<file path="src/rtl/vend_controller.sv">
// Vending sequencer: coin qualification, credit/stock tracking, dispense req/ack, nickel change.
// Optional CREDIT idle timeout with auto-refund is enabled by defining VEND_TIMEOUT_EN.
module vend_controller #(
  parameter int PRICE_NICKELS = 4,
  parameter int STOCK_INIT    = 8,
  parameter int TIMEOUT_CYC   = 1000
) (
  input  logic       clk_i,
  input  logic       rst_i,
  input  logic       nickle_i,
  input  logic       dime_i,
  input  logic       quarter_i,
  input  logic       refund_i,
  input  logic       vend_ack_i,
  output logic       vend_req_o,
  output logic       change_o,
  output logic       coin_reject_o,
  output logic [3:0] credit_o,
  output logic [3:0] stock_o,
  output logic       sold_out_o,
  output logic       busy_o
);

  typedef enum logic [1:0] {
    IDLE   = 2'd0,
    CREDIT = 2'd1,
    VEND   = 2'd2,
    CHANGE = 2'd3
  } state_t;

  localparam logic [3:0] PRICE = 4'(PRICE_NICKELS);

  state_t     r_state;
  state_t     w_state_next;
  logic [3:0] r_credit;
  logic [3:0] w_credit_next;
  logic [3:0] r_stock;
  logic [3:0] w_stock_next;

  logic [1:0] w_coin_cnt;
  logic       w_coin_any;
  logic       w_coin_ok;
  logic [2:0] w_coin_val;
  logic [3:0] w_credit_add;
  logic [3:0] w_credit_left;
  logic       w_tmo_hit;

  assign w_coin_cnt = 2'(nickle_i) + 2'(dime_i) + 2'(quarter_i);
  assign w_coin_any = (w_coin_cnt != 2'd0);
  assign w_coin_val = nickle_i ? 3'd1 : (dime_i ? 3'd2 : (quarter_i ? 3'd5 : 3'd0));

  // A single coin is only taken when there is something to buy and no dispense/change in flight.
  assign w_coin_ok = (w_coin_cnt == 2'd1) &&
                     (((r_state == IDLE) && (r_stock != 4'd0)) || (r_state == CREDIT));

  assign w_credit_add  = r_credit + 4'(w_coin_val);
  assign w_credit_left = r_credit - PRICE;

`ifdef VEND_TIMEOUT_EN
  localparam int TMO_W = $clog2(TIMEOUT_CYC + 1);
  logic [TMO_W-1:0] r_tmo_cnt;

  // Held at zero outside CREDIT, so entering CREDIT always starts a fresh count.
  always_ff @(posedge clk_i) begin
    if (rst_i || (r_state != CREDIT) || w_coin_ok) begin
      r_tmo_cnt <= '0;
    end else if (!w_tmo_hit) begin
      r_tmo_cnt <= r_tmo_cnt + TMO_W'(1);
    end
  end

  assign w_tmo_hit = (r_state == CREDIT) && (r_tmo_cnt == TMO_W'(TIMEOUT_CYC - 1));
`else
  assign w_tmo_hit = 1'b0;
`endif

  always_ff @(posedge clk_i) begin
    if (rst_i) begin
      r_state  <= IDLE;
      r_credit <= 4'd0;
      r_stock  <= 4'(STOCK_INIT);
    end else begin
      r_state  <= w_state_next;
      r_credit <= w_credit_next;
      r_stock  <= w_stock_next;
    end
  end

  always_comb begin
    w_state_next  = r_state;
    w_credit_next = r_credit;
    w_stock_next  = r_stock;
    case (r_state)
      IDLE: begin
        if (w_coin_ok) begin
          w_credit_next = w_credit_add;
          w_state_next  = (w_credit_add >= PRICE) ? VEND : CREDIT;
        end
      end
      CREDIT: begin
        if (w_coin_ok) begin
          w_credit_next = w_credit_add;
        end
        // Refund wins over reaching the price: the freshly added coin is returned too.
        if (refund_i) begin
          w_state_next = CHANGE;
        end else if (w_coin_ok) begin
          w_state_next = (w_credit_add >= PRICE) ? VEND : CREDIT;
        end else if (w_tmo_hit) begin
          w_state_next = CHANGE;
        end
      end
      VEND: begin
        if (vend_ack_i) begin
          w_credit_next = w_credit_left;
          if (r_stock != 4'd0) begin
            w_stock_next = r_stock - 4'd1;
          end
          w_state_next = (w_credit_left != 4'd0) ? CHANGE : IDLE;
        end
      end
      CHANGE: begin
        if (r_credit != 4'd0) begin
          w_credit_next = r_credit - 4'd1;
        end
        if (r_credit <= 4'd1) begin
          w_state_next = IDLE;
        end
      end
      default: begin
        w_state_next = IDLE;
      end
    endcase
  end

  assign vend_req_o    = (r_state == VEND);
  assign change_o      = (r_state == CHANGE) && (r_credit != 4'd0);
  assign coin_reject_o = w_coin_any && !w_coin_ok;
  assign credit_o      = r_credit;
  assign stock_o       = r_stock;
  assign sold_out_o    = (r_stock == 4'd0);
  assign busy_o        = (r_state == VEND) || (r_state == CHANGE);

endmodule

</file>
<file path="config.mk">
export PLATFORM = asap7
export DESIGN_NAME = vend_controller
export DESIGN_NICKNAME = d
export VERILOG_FILES = /design/src/rtl/vend_controller.sv
export SDC_FILE = /design/constraint.sdc
export NUM_CORES = 1
export LEC_CHECK = 0
export BUFFER_PORTS_ARGS = -buffer_cell BUFx2_ASAP7_75t_R
export CAP_MARGIN = 20
export CORE_MARGIN = 1
export CORE_UTILIZATION = 50
export CORNER = BC
export DETAILED_ROUTE_END_ITERATION = 7
export PLACE_DENSITY = 0.76
export SETUP_SLACK_MARGIN = 50.0
export SLEW_MARGIN = 40
export SYNTH_ARGS = -nofsm -noshare
export SYNTH_HDL_FRONTEND = slang
export SYNTH_SLANG_ARGS = --single-unit
</file>
<file path="constraint.sdc">
# times in ps, capacitances in fF
create_clock -name clk_i -period 450 [get_ports clk_i]
set_clock_uncertainty 5 [all_clocks]
set_input_delay 67.5 -clock clk_i [delete_from_list [all_inputs] [get_ports clk_i]]
set_output_delay 67.5 -clock clk_i [all_outputs]
set_load 1 [all_outputs]
</file>
## Word level (Yosys, flattened, before mapping)

Index checks and enable logic that the tools add are counted.

| word-level totals | value |
|---|---|
| bits in registers | 10 |
| input port bits | 7 |
| output and inout port bits | 13 |
| logic and storage cells | 50 |

| cells by class | value |
|---|---|
| add/subtract/negate cells | 6 |
| order comparisons | 2 |
| eq/ne operators | 8 |
| multiplexer cells | 14 |
| reductions and logical operators | 17 |

Operators with widths:

| operator | count |
|---|---|
| 2-bit two-way mux | 6 |
| 4-bit two-way mux | 3 |
| 4-bit one-hot mux with 3 select lines | 1 |
| 4-bit nonzero test | 3 |
| 3-bit two-way mux | 3 |
| 2-bit one-hot mux with 4 select lines | 1 |
| 4-bit by 1-bit subtractor with 4-bit output (second input constant) | 2 |
| 2-bit != test (second input constant) | 3 |
| 3-bit AND reduction | 2 |
| 4-bit by 3-bit adder with 4-bit output | 1 |
| 2-bit by 1-bit == test with 1-bit output (second input constant) | 2 |
| 2-bit == test (second input constant) | 2 |
| 4-bit by 3-bit greater-or-equal comparator with 1-bit output (second input constant) | 1 |
| 4-bit by 1-bit <= comparator with 1-bit output (second input constant) | 1 |
| 1-bit logical AND | 4 |
| 4-bit zero test | 1 |
| 4-bit by 3-bit subtractor with 4-bit output (second input constant) | 1 |
| 1-bit by 1-bit adder with 2-bit output | 1 |
| 2-bit by 1-bit adder with 2-bit output | 1 |
| 2-bit zero test | 1 |
| 1-bit logical OR | 2 |
| 2-bit by 1-bit != test with 1-bit output (second input constant) | 1 |
| 2-bit AND reduction | 1 |
| 2-bit nonzero test | 1 |
| 2 further kinds | 2 |

## Logic depth before layout (Yosys ltp)

Gate-level depths: netlist of run 1.

| logic depth | value |
|---|---|
| word-level depth | 9 |
| mapped depth | 9 |
| depth with buffers taken out | 9 |

## Worst setup path after synthesis of run 1

Ideal clock, no wire load.

| path | value |
|---|---|
| path kind | input to register |
| start | in nickle_i |
| end | reg r_state[0] |
| library setup time | 15.3 ps |
| data arrival time | 257.3 ps |
| required time | 429.7 ps |
| path slack | 172.4 ps |
| cell stages on the path | 9 |
| buffers on the path | 0 |
| path through | INVx1 OA21x2 NOR2x1 FAx1 XOR2x2 XNOR2x2 OR5x1 OAI21x1 AO221x1 |

| on the way | value |
|---|---|
| cells in the longest elaborated chain, start to end | 7 |
| elaborated cells between the ends (all ways) | 11 |
| those cells by class | add/sub (3); order compare (1); eq/ne (1); mux (5); reduce/logical (1) |

RTL lines:

| what | RTL line | text |
|---|---|---|
| start, declared | 10 | `input logic nickle_i,` |
| 3-bit two-way mux / 1-bit by 1-bit adder with 2-bit output (equally long branches) | 50, 48 |  |
| 4-bit by 3-bit adder with 4-bit output / 2-bit by 1-bit adder with 2-bit output (equally long branches) | 56, 48 |  |
| 4-bit by 3-bit greater-or-equal comparator with 1-bit output / 2-bit by 1-bit == test with 1-bit output (equally long branches) | 97, 108, 53 |  |
| 2-bit two-way mux / 1-bit logical AND (equally long branches) | 97, 108, 53 |  |
| 2-bit two-way mux * | 95, 107 |  |
| 2-bit two-way mux | 105 | `if (refund_i) begin` |
| 2-bit one-hot mux with 4 select lines * | 93 | `case (r_state)` |
| end signal, assigned | 83 | `r_state <= w_state_next;` |
| end, declared | 33 | `state_t r_state;` |

Every way passes the cells marked *; elsewhere a longest branch is shown, timed or not.
A chain may end at the register's enable or synchronous reset.

## Worst setup path after layout of run 1

| path | value |
|---|---|
| start | in dime_i |
| end | out coin_reject_o |

| on the way | value |
|---|---|
| cells in the longest elaborated chain, start to end | 6 |
| elaborated cells between the ends (all ways) | 7 |
| those cells by class | add/sub (2); eq/ne (1); reduce/logical (4) |

RTL lines:

| what | RTL line | text |
|---|---|---|
| start, declared | 11 | `input logic dime_i,` |
| 1-bit by 1-bit adder with 2-bit output * | 48 | `assign w_coin_cnt = 2'(nickle_i) + 2'(dime_i) + 2'(quarter_i);` |
| 2-bit by 1-bit adder with 2-bit output * | 48 |  |
| 2-bit by 1-bit == test with 1-bit output | 53 | `assign w_coin_ok = (w_coin_cnt == 2'd1) &&` |
| 1-bit logical AND | 53 |  |
| 1-bit zero test | 138 | `assign coin_reject_o = w_coin_any && !w_coin_ok;` |
| 1-bit logical AND * | 138 |  |
| end, declared | 17 | `output logic coin_reject_o,` |

Marks and branches as above.

==> flow_metrics.py, run 1 <==
metrics = {
    "setup_path": {
        "reg2reg_from": "credit_o[1]$_SDFFE_PP0P_",
        "start_kind": "primary input",
        "cp.depth": 7,
        "critical-path-max-stage-delay_ps": 50,
        "arrival_ps": 229,
        "r2r_cells": 7,
        "cp_slowest_cell": "FAx1",
        "cp_max_fo": 4,
        "crit_type": "in -> out",
        "rrSetupSlack_ps": 196,
        "crit_path_end": "coin_reject_o",
        "required_ps": 378,
        "crit_family": "buffers and inverters",
        "path_cells": "BUFx2 > INVx1 > FAx1 > INVx1 > OR4x1 > OA21x2 > BUFx2",
        "cp-end-kind": "output port",
        "rr_endpoint": "r_state[0]$_SDFFE_PP0P_",
        "cp.buffers_inverters": 4,
        "cp-startpoint": "dime_i",
    },
    "yosys": {
        "yosysUniqueCellTypes": 29,
        "netlist_area_um2": 13.5,
        "yosys_register_bits": 10,
        "syn_area_per_cell_um2": 0.114,
        "synth_simple_gate_area_share_pct": 33.9,
        "syn_inst": 118,
        "yosysWarnings": 1,
        "synth_xor_area_share_pct": 8.34,
        "synth.area.top_cells": "DFFHQNx1 (22%), AND3x1 (7.2%), AND2x2 (6.5%)",
        "yosysSeqAreaShare_pct": 21.7,
        "synth_nets": 127,
        "synth_compound_area_share_pct": 22.6,
        "synth_comb_area_leader": "simple AND/OR/NAND/NOR gates",
        "synth_top_area_share_pct": 21.7,
        "synthAdderAreaFrac_pct": 3.03,
        "yosys.area.top_type": "DFFHQNx1",
    },
    "global_route": {
        "grt_max_degree": 12,
        "grt_pass1_wl_um": 450,
        "grtUsageTotal_pct": 6.75,
        "grt_overflow": 0,
        "grt_pass1_vias": 1051,
    },
    "placed_design": {
        "placed_area_um2": 15.4,
        "port_buffers": 19,
        "hpwl_um": 211,
        "place.gp.congestion": 0.494,
    },
    "timing": {
        "setup_tns_ps": 0,
        "fmax_ghz": 3.32,
        "rsz0062_at_grt": "no",
        "worstMarginPinSlew_ps": 67.9,
        "maxSlewViolCount": 0,
        "slew-limit-headroom_pct": 78.8,
        "finalHoldViolCount": 0,
        "fin_crit_sh_pct": 66.9,
        "finalSetupViolations": 0,
        "period_minus_slack_ps": 301,
    },
    "clock_tree": {
        "cts_tree": "done",
        "cts_resized": 0,
        "hold_buffers": 0,
        "cts.path.max_buffers": 2,
        "cts_buffers": 3,
        "root_buffer": "BUFx2",
        "clkSinkCount": 10,
        "clk_pin_slew_ps": 15,
        "worstSkewPairLatency_ps": 30,
        "cts_setup_buffers": 0,
        "h-tree-depth": 1,
    },
    "detailed_routing": {
        "firstDrtPassIters": 2,
        "final_antenna_net_count": 0,
        "routed_wl_um": 264,
        "routed-via-count": 1107,
        "post_drt_wl_per_cell_um": 1.53,
        "m4_length_um": 25,
        "via_per_inst": 6.44,
        "routedLengthm2_um": 93,
        "drtIter0Drc": 32,
        "drc": 0,
        "m3_length_um": 133,
        "top_layer_used": "M5",
    },
    "cells_and_area": {
        "layout_common_cells": "BUFx2 (22), INVx1 (16), AND3x1 (11)",
        "post-route-cell-area_um2": 15.7,
        "seq_area_um2": 2.92,
        "antennaDiodeCount": 0,
        "layout_commonest_cell": "BUFx2",
        "syn2layout_area_growth_pct": 16.7,
        "final_nets": 146,
        "multi_input_comb_area_um2": 9.14,
        "n_fill_cell": 168,
        "layout-drive-gt1-share_pct": 44.1,
    },
    "power_and_ir_drop": {
        "power_density_nw_per_um2": 11500,
        "peakVddDrop_mv": 3.89,
        "leakagePower_nw": 10.4,
    },
    "min_path": {
        "min_from": "stock_o[3]$_SDFFE_PP1P_",
        "hold_path.class": "reg -> reg",
        "holdPathStages": 1,
    },
    "die": {
        "fp.dieH_um": 7.19,
        "core_region_area_um2": 24.9,
        "rows": 18,
        "die_x_um": 7.19,
        "ios": 20,
        "dieArea_um2": 51.7,
        "start_util_pct": 54.0,
    },
    "flow_run": {
        "cap_violations": 0,
    },
    "outcome": {
        "status": "complete, no violations",
    },
}
## worst reg2reg max path, stage by stage (launching register included)
cell      delay, ps
DFFHQNx1         60
INVx1            26
FAx1             29
XOR2x2           33
XNOR2x2          26
OR5x1            36
OAI21x1           9
AO221x1          23
## area by class of cell
type / instances / area share [%]
Sequential cell: 10 / 18.6
Timing Repair Buffer: 19 / 8.82
Clock buffer: 4 / 2.14
Inverter: 19 / 5.57
Tap cell: 36 / 6.69
Multi-Input combinational cell: 84 / 58.2
## how the worst min path moves through the flow
stage,to,slack [ps]
after floorplan,stock_o[3]$_SDFFE_PP1P_,33
after global placement,stock_o[3]$_SDFFE_PP1P_,34
after detailed placement,stock_o[3]$_SDFFE_PP1P_,34
after CTS,stock_o[3]$_SDFFE_PP1P_,34
after global routing,stock_o[3]$_SDFFE_PP1P_,36
final,stock_o[3]$_SDFFE_PP1P_,34
## logic make-up after synthesis
family | count (synthesis)
compound gates | 26
xor+xnor | 7
fa+ha+maj | 2
buf+inv | 24
flops | 10
simple gates | 49
## synth_stat cells (all sizes together)
| master | count |
|---|---|
| AOI211 | 1 |
| OAI21 | 4 |
| AND3 | 11 |
| OR2 | 4 |
| OA211 | 5 |
| NOR2 | 5 |
| BUF | 5 |
| OR3 | 6 |
| DFFHQN | 10 |
| INV | 19 |
| XOR2 | 3 |
| AO21 | 4 |
| XNOR2 | 4 |
| OAI22 | 1 |
| OR4 | 3 |
| NAND2 | 2 |
| NOR3 | 1 |
| AND4 | 3 |
| AO221 | 1 |
| AND2 | 10 |
| OA21 | 7 |
| FA | 2 |
| AOI21 | 2 |
| AND5 | 2 |
| AO31 | 1 |
| OR5 | 2 |
## registers in the layout, summed over array words and instances (netlist names)
name / cells
credit_o: 4
stock_o: 4
r_state: 2
## per-layer routing
layer / vias up / track usage (%)
M1: 439 / -
M2: 582 / 14.7
M3: 69 / 13.7
M4: 17 / 2.13
M5: 0 / 2.18
M6: 0 / 0
M7: - / 0
## metrics by stage
| stage | hold WS [ps] | std cells | setup slack (ps) | power (W) | util [%] |
|---|---|---|---|---|---|
| 5_1_grt | 36.3 | 172 | 143 | 0.000188 | 63.0 |
| 6_report | 34.4 | 172 | 149 | 0.000181 | 63.0 |
| 3_5_place_dp | 34.2 | 168 | 148 | 0.000155 | 61.6 |
| 4_1_cts | 34.4 | 172 | 149 | 0.000182 | 63.0 |
| 2_1_floorplan | 32.7 | 118 | 172 | 0.000143 | - |
| 3_3_place_gp | 33.8 | 168 | 151 | 0.000154 | 61.6 |
## power by group
group / total (W) / internal, W / switching [W]
Clock: 0.0000273 / 0.0000143 / 0.0000131
Combinational: 0.0000929 / 0.0000522 / 0.0000407
Sequential: 0.0000609 / 0.0000454 / 0.0000155
Total: 0.000181 / 0.000112 / 0.0000693
No activity file was read; power rests on OpenSTA's default activity.
==> run 2: changes to the inputs <==
Clock period 450 ps to 315 ps, I/O delays scaled along.
==> run 2 against run 1 <==
Compared with the run above:
- combinational power up 47%
- total power is 44% higher
- highest routed layer unchanged
- utilization increased by 0.35 points
- sequential power grew 39%
- critical endpoint unchanged
==> flow_metrics.py, run 2 (synthesized netlist as in run 1, its figures left out) <==
metrics = {
    "cells_and_area": {
        "seq_area_um2": 2.92,
        "post-route-cell-area_um2": 15.8,
        "final_util_pct": 63.3,
        "n_fill_cell": 149,
        "syn2layout_area_growth_pct": 17.3,
        "final_nets": 147,
        "layout_commonest_cell": "BUFx2",
        "multi_input_comb_area_um2": 9.14,
        "layout_common_cells": "BUFx2 (22), INVx1 (16), AND3x1 (11)",
        "antennaDiodeCount": 0,
        "layout-drive-gt1-share_pct": 44.5,
    },
    "placed_design": {
        "placed_area_um2": 15.5,
        "port_buffers": 19,
        "dp_slack_ps": 31.9,
        "place.gp.congestion": 0.495,
        "hpwl_um": 205,
    },
    "timing": {
        "maxSlewViolCount": 0,
        "setup_ws_ps": 55.4,
        "fin_crit_sh_pct": 82.4,
        "slew-limit-headroom_pct": 78.5,
        "fmax_ghz": 3.85,
        "period_minus_slack_ps": 260,
        "rsz0062_at_grt": "no",
        "setup_tns_ps": 0,
        "finalSetupViolations": 0,
        "worstMarginPinSlew_ps": 68.9,
        "finalHoldViolCount": 0,
    },
    "detailed_routing": {
        "via_per_inst": 6.48,
        "final_antenna_net_count": 0,
        "drtIter0Drc": 15,
        "post_drt_wl_per_cell_um": 1.48,
        "firstDrtPassIters": 2,
        "drc": 0,
        "routed-via-count": 1121,
        "routed_wl_um": 256,
    },
    "power_and_ir_drop": {
        "peakVddDrop_mv": 6.31,
        "p_int_w": 0.000161,
        "switchingPower_w": 0.0000994,
        "power_density_nw_per_um2": 16500,
        "power_frac_comb_pct": 52.5,
        "swShare_pct": 38.2,
        "leakagePower_nw": 10.5,
        "clockPowerShare_pct": 14.9,
        "p_seq_share_pct": 32.6,
    },
    "setup_path": {
        "start_kind": "primary input",
        "arrival_ps": 207,
        "cp_max_fo": 4,
        "critical-path-max-stage-delay_ps": 48,
        "cp-end-kind": "output port",
        "reg2reg_from": "credit_o[0]$_SDFFE_PP0P_",
        "crit_type": "in -> out",
        "cp_slowest_cell": "FAx1",
        "required_ps": 263,
        "r2r_cells": 7,
        "rrSetupSlack_ps": 68,
        "path_cells": "BUFx2 > INVx1 > FAx1 > INVx1 > OR4x1 > OA21x2 > BUFx2",
        "rr_endpoint": "r_state[0]$_SDFFE_PP0P_",
    },
    "clock_tree": {
        "cts_tree": "done",
        "h-tree-depth": 1,
        "cts_resized": 0,
        "cts.path.max_buffers": 2,
        "root_buffer": "BUFx2",
        "clkSinkCount": 10,
        "clk_pin_slew_ps": 16,
        "hold_buffers": 0,
        "worstSkewPairLatency_ps": 30,
        "cts_setup_buffers": 0,
        "cts_buffers": 3,
    },
    "global_route": {
        "grt_max_degree": 12,
        "grtUsageTotal_pct": 6.62,
        "grt_pass1_vias": 1057,
        "grt_pass1_wl_um": 445,
        "grt_overflow": 0,
    },
    "outcome": {
        "status": "complete, no violations",
    },
    "min_path": {
        "hold_path.class": "in -> reg",
        "hold_path_end": "stock_o[0]$_SDFFE_PP0P_",
        "min_from": "rst_i",
        "holdPathStages": 2,
    },
    "die": {
        "rows": 18,
        "fp.dieH_um": 7.19,
        "ios": 20,
        "die_x_um": 7.19,
        "core_region_area_um2": 24.9,
        "dieArea_um2": 51.7,
        "start_util_pct": 54.0,
    },
    "flow_run": {
        "cap_violations": 0,
    },
}
run 2: changes by cell type in the layout (fill, tap and decap cells not counted):
cell and delta:
BUFx3 +1
run 2: final cells by class:
cell class / count / share of cell area, %
Clock buffer: 4 / 2.12
Multi-Input combinational cell: 84 / 57.9
Timing Repair Buffer: 20 / 9.33
Inverter: 19 / 5.54
Tap cell: 36 / 6.65
Sequential cell: 10 / 18.5
run 2: layer usage:
| metal | vias up | routed length, um | track usage, % |
|---|---|---|---|
| M7 | - | 0 | 0 |
| M6 | 0 | 0 | 0 |
| M5 | 0 | 11 | 2.09 |
| M4 | 18 | 18 | 2.46 |
| M3 | 65 | 127 | 13.3 |
| M2 | 597 | 98 | 14.3 |
| M1 | 441 | - | - |
run 2: metrics by stage:
stage / instances / power [W] / hold slack, ps
2_1_floorplan: 118 / 0.000204 / 32.7
3_3_place_gp: 169 / 0.000221 / 33.7
3_5_place_dp: 169 / 0.000222 / 34.3
4_1_cts: 173 / 0.000260 / 22.3
5_1_grt: 173 / 0.000268 / 22.0
6_report: 173 / 0.000260 / 21.8
run 2: worst max path at each step:
stage,start,cells past startpoint,endpoint
after detailed placement,nickle_i,10,r_state[0]$_SDFFE_PP0P_
after global routing,nickle_i,7,coin_reject_o
after floorplan,nickle_i,9,r_state[0]$_SDFFE_PP0P_
after CTS,nickle_i,7,coin_reject_o
after global placement,nickle_i,10,r_state[0]$_SDFFE_PP0P_
final,nickle_i,7,coin_reject_o
run 2: power groups by stage:
stage / clock network (W) / logic [W] / registers [W]
after CTS: 0.0000385 / 0.000137 / 0.0000846
after floorplan: 0 / 0.000128 / 0.0000759
final: 0.0000389 / 0.000137 / 0.0000848
after global placement: 0 / 0.000135 / 0.0000862
after detailed placement: 0 / 0.000136 / 0.0000864
after global routing: 0.0000400 / 0.000142 / 0.0000859
run 2: worst max-delay path, delay by kind of cell:
kind | cells | cell delay [ps]
buffers and inverters | 4 | 59
AOI/OAI and AO/OA | 1 | 17
adders and majority gates | 1 | 48
and+or+nand+nor | 1 | 35
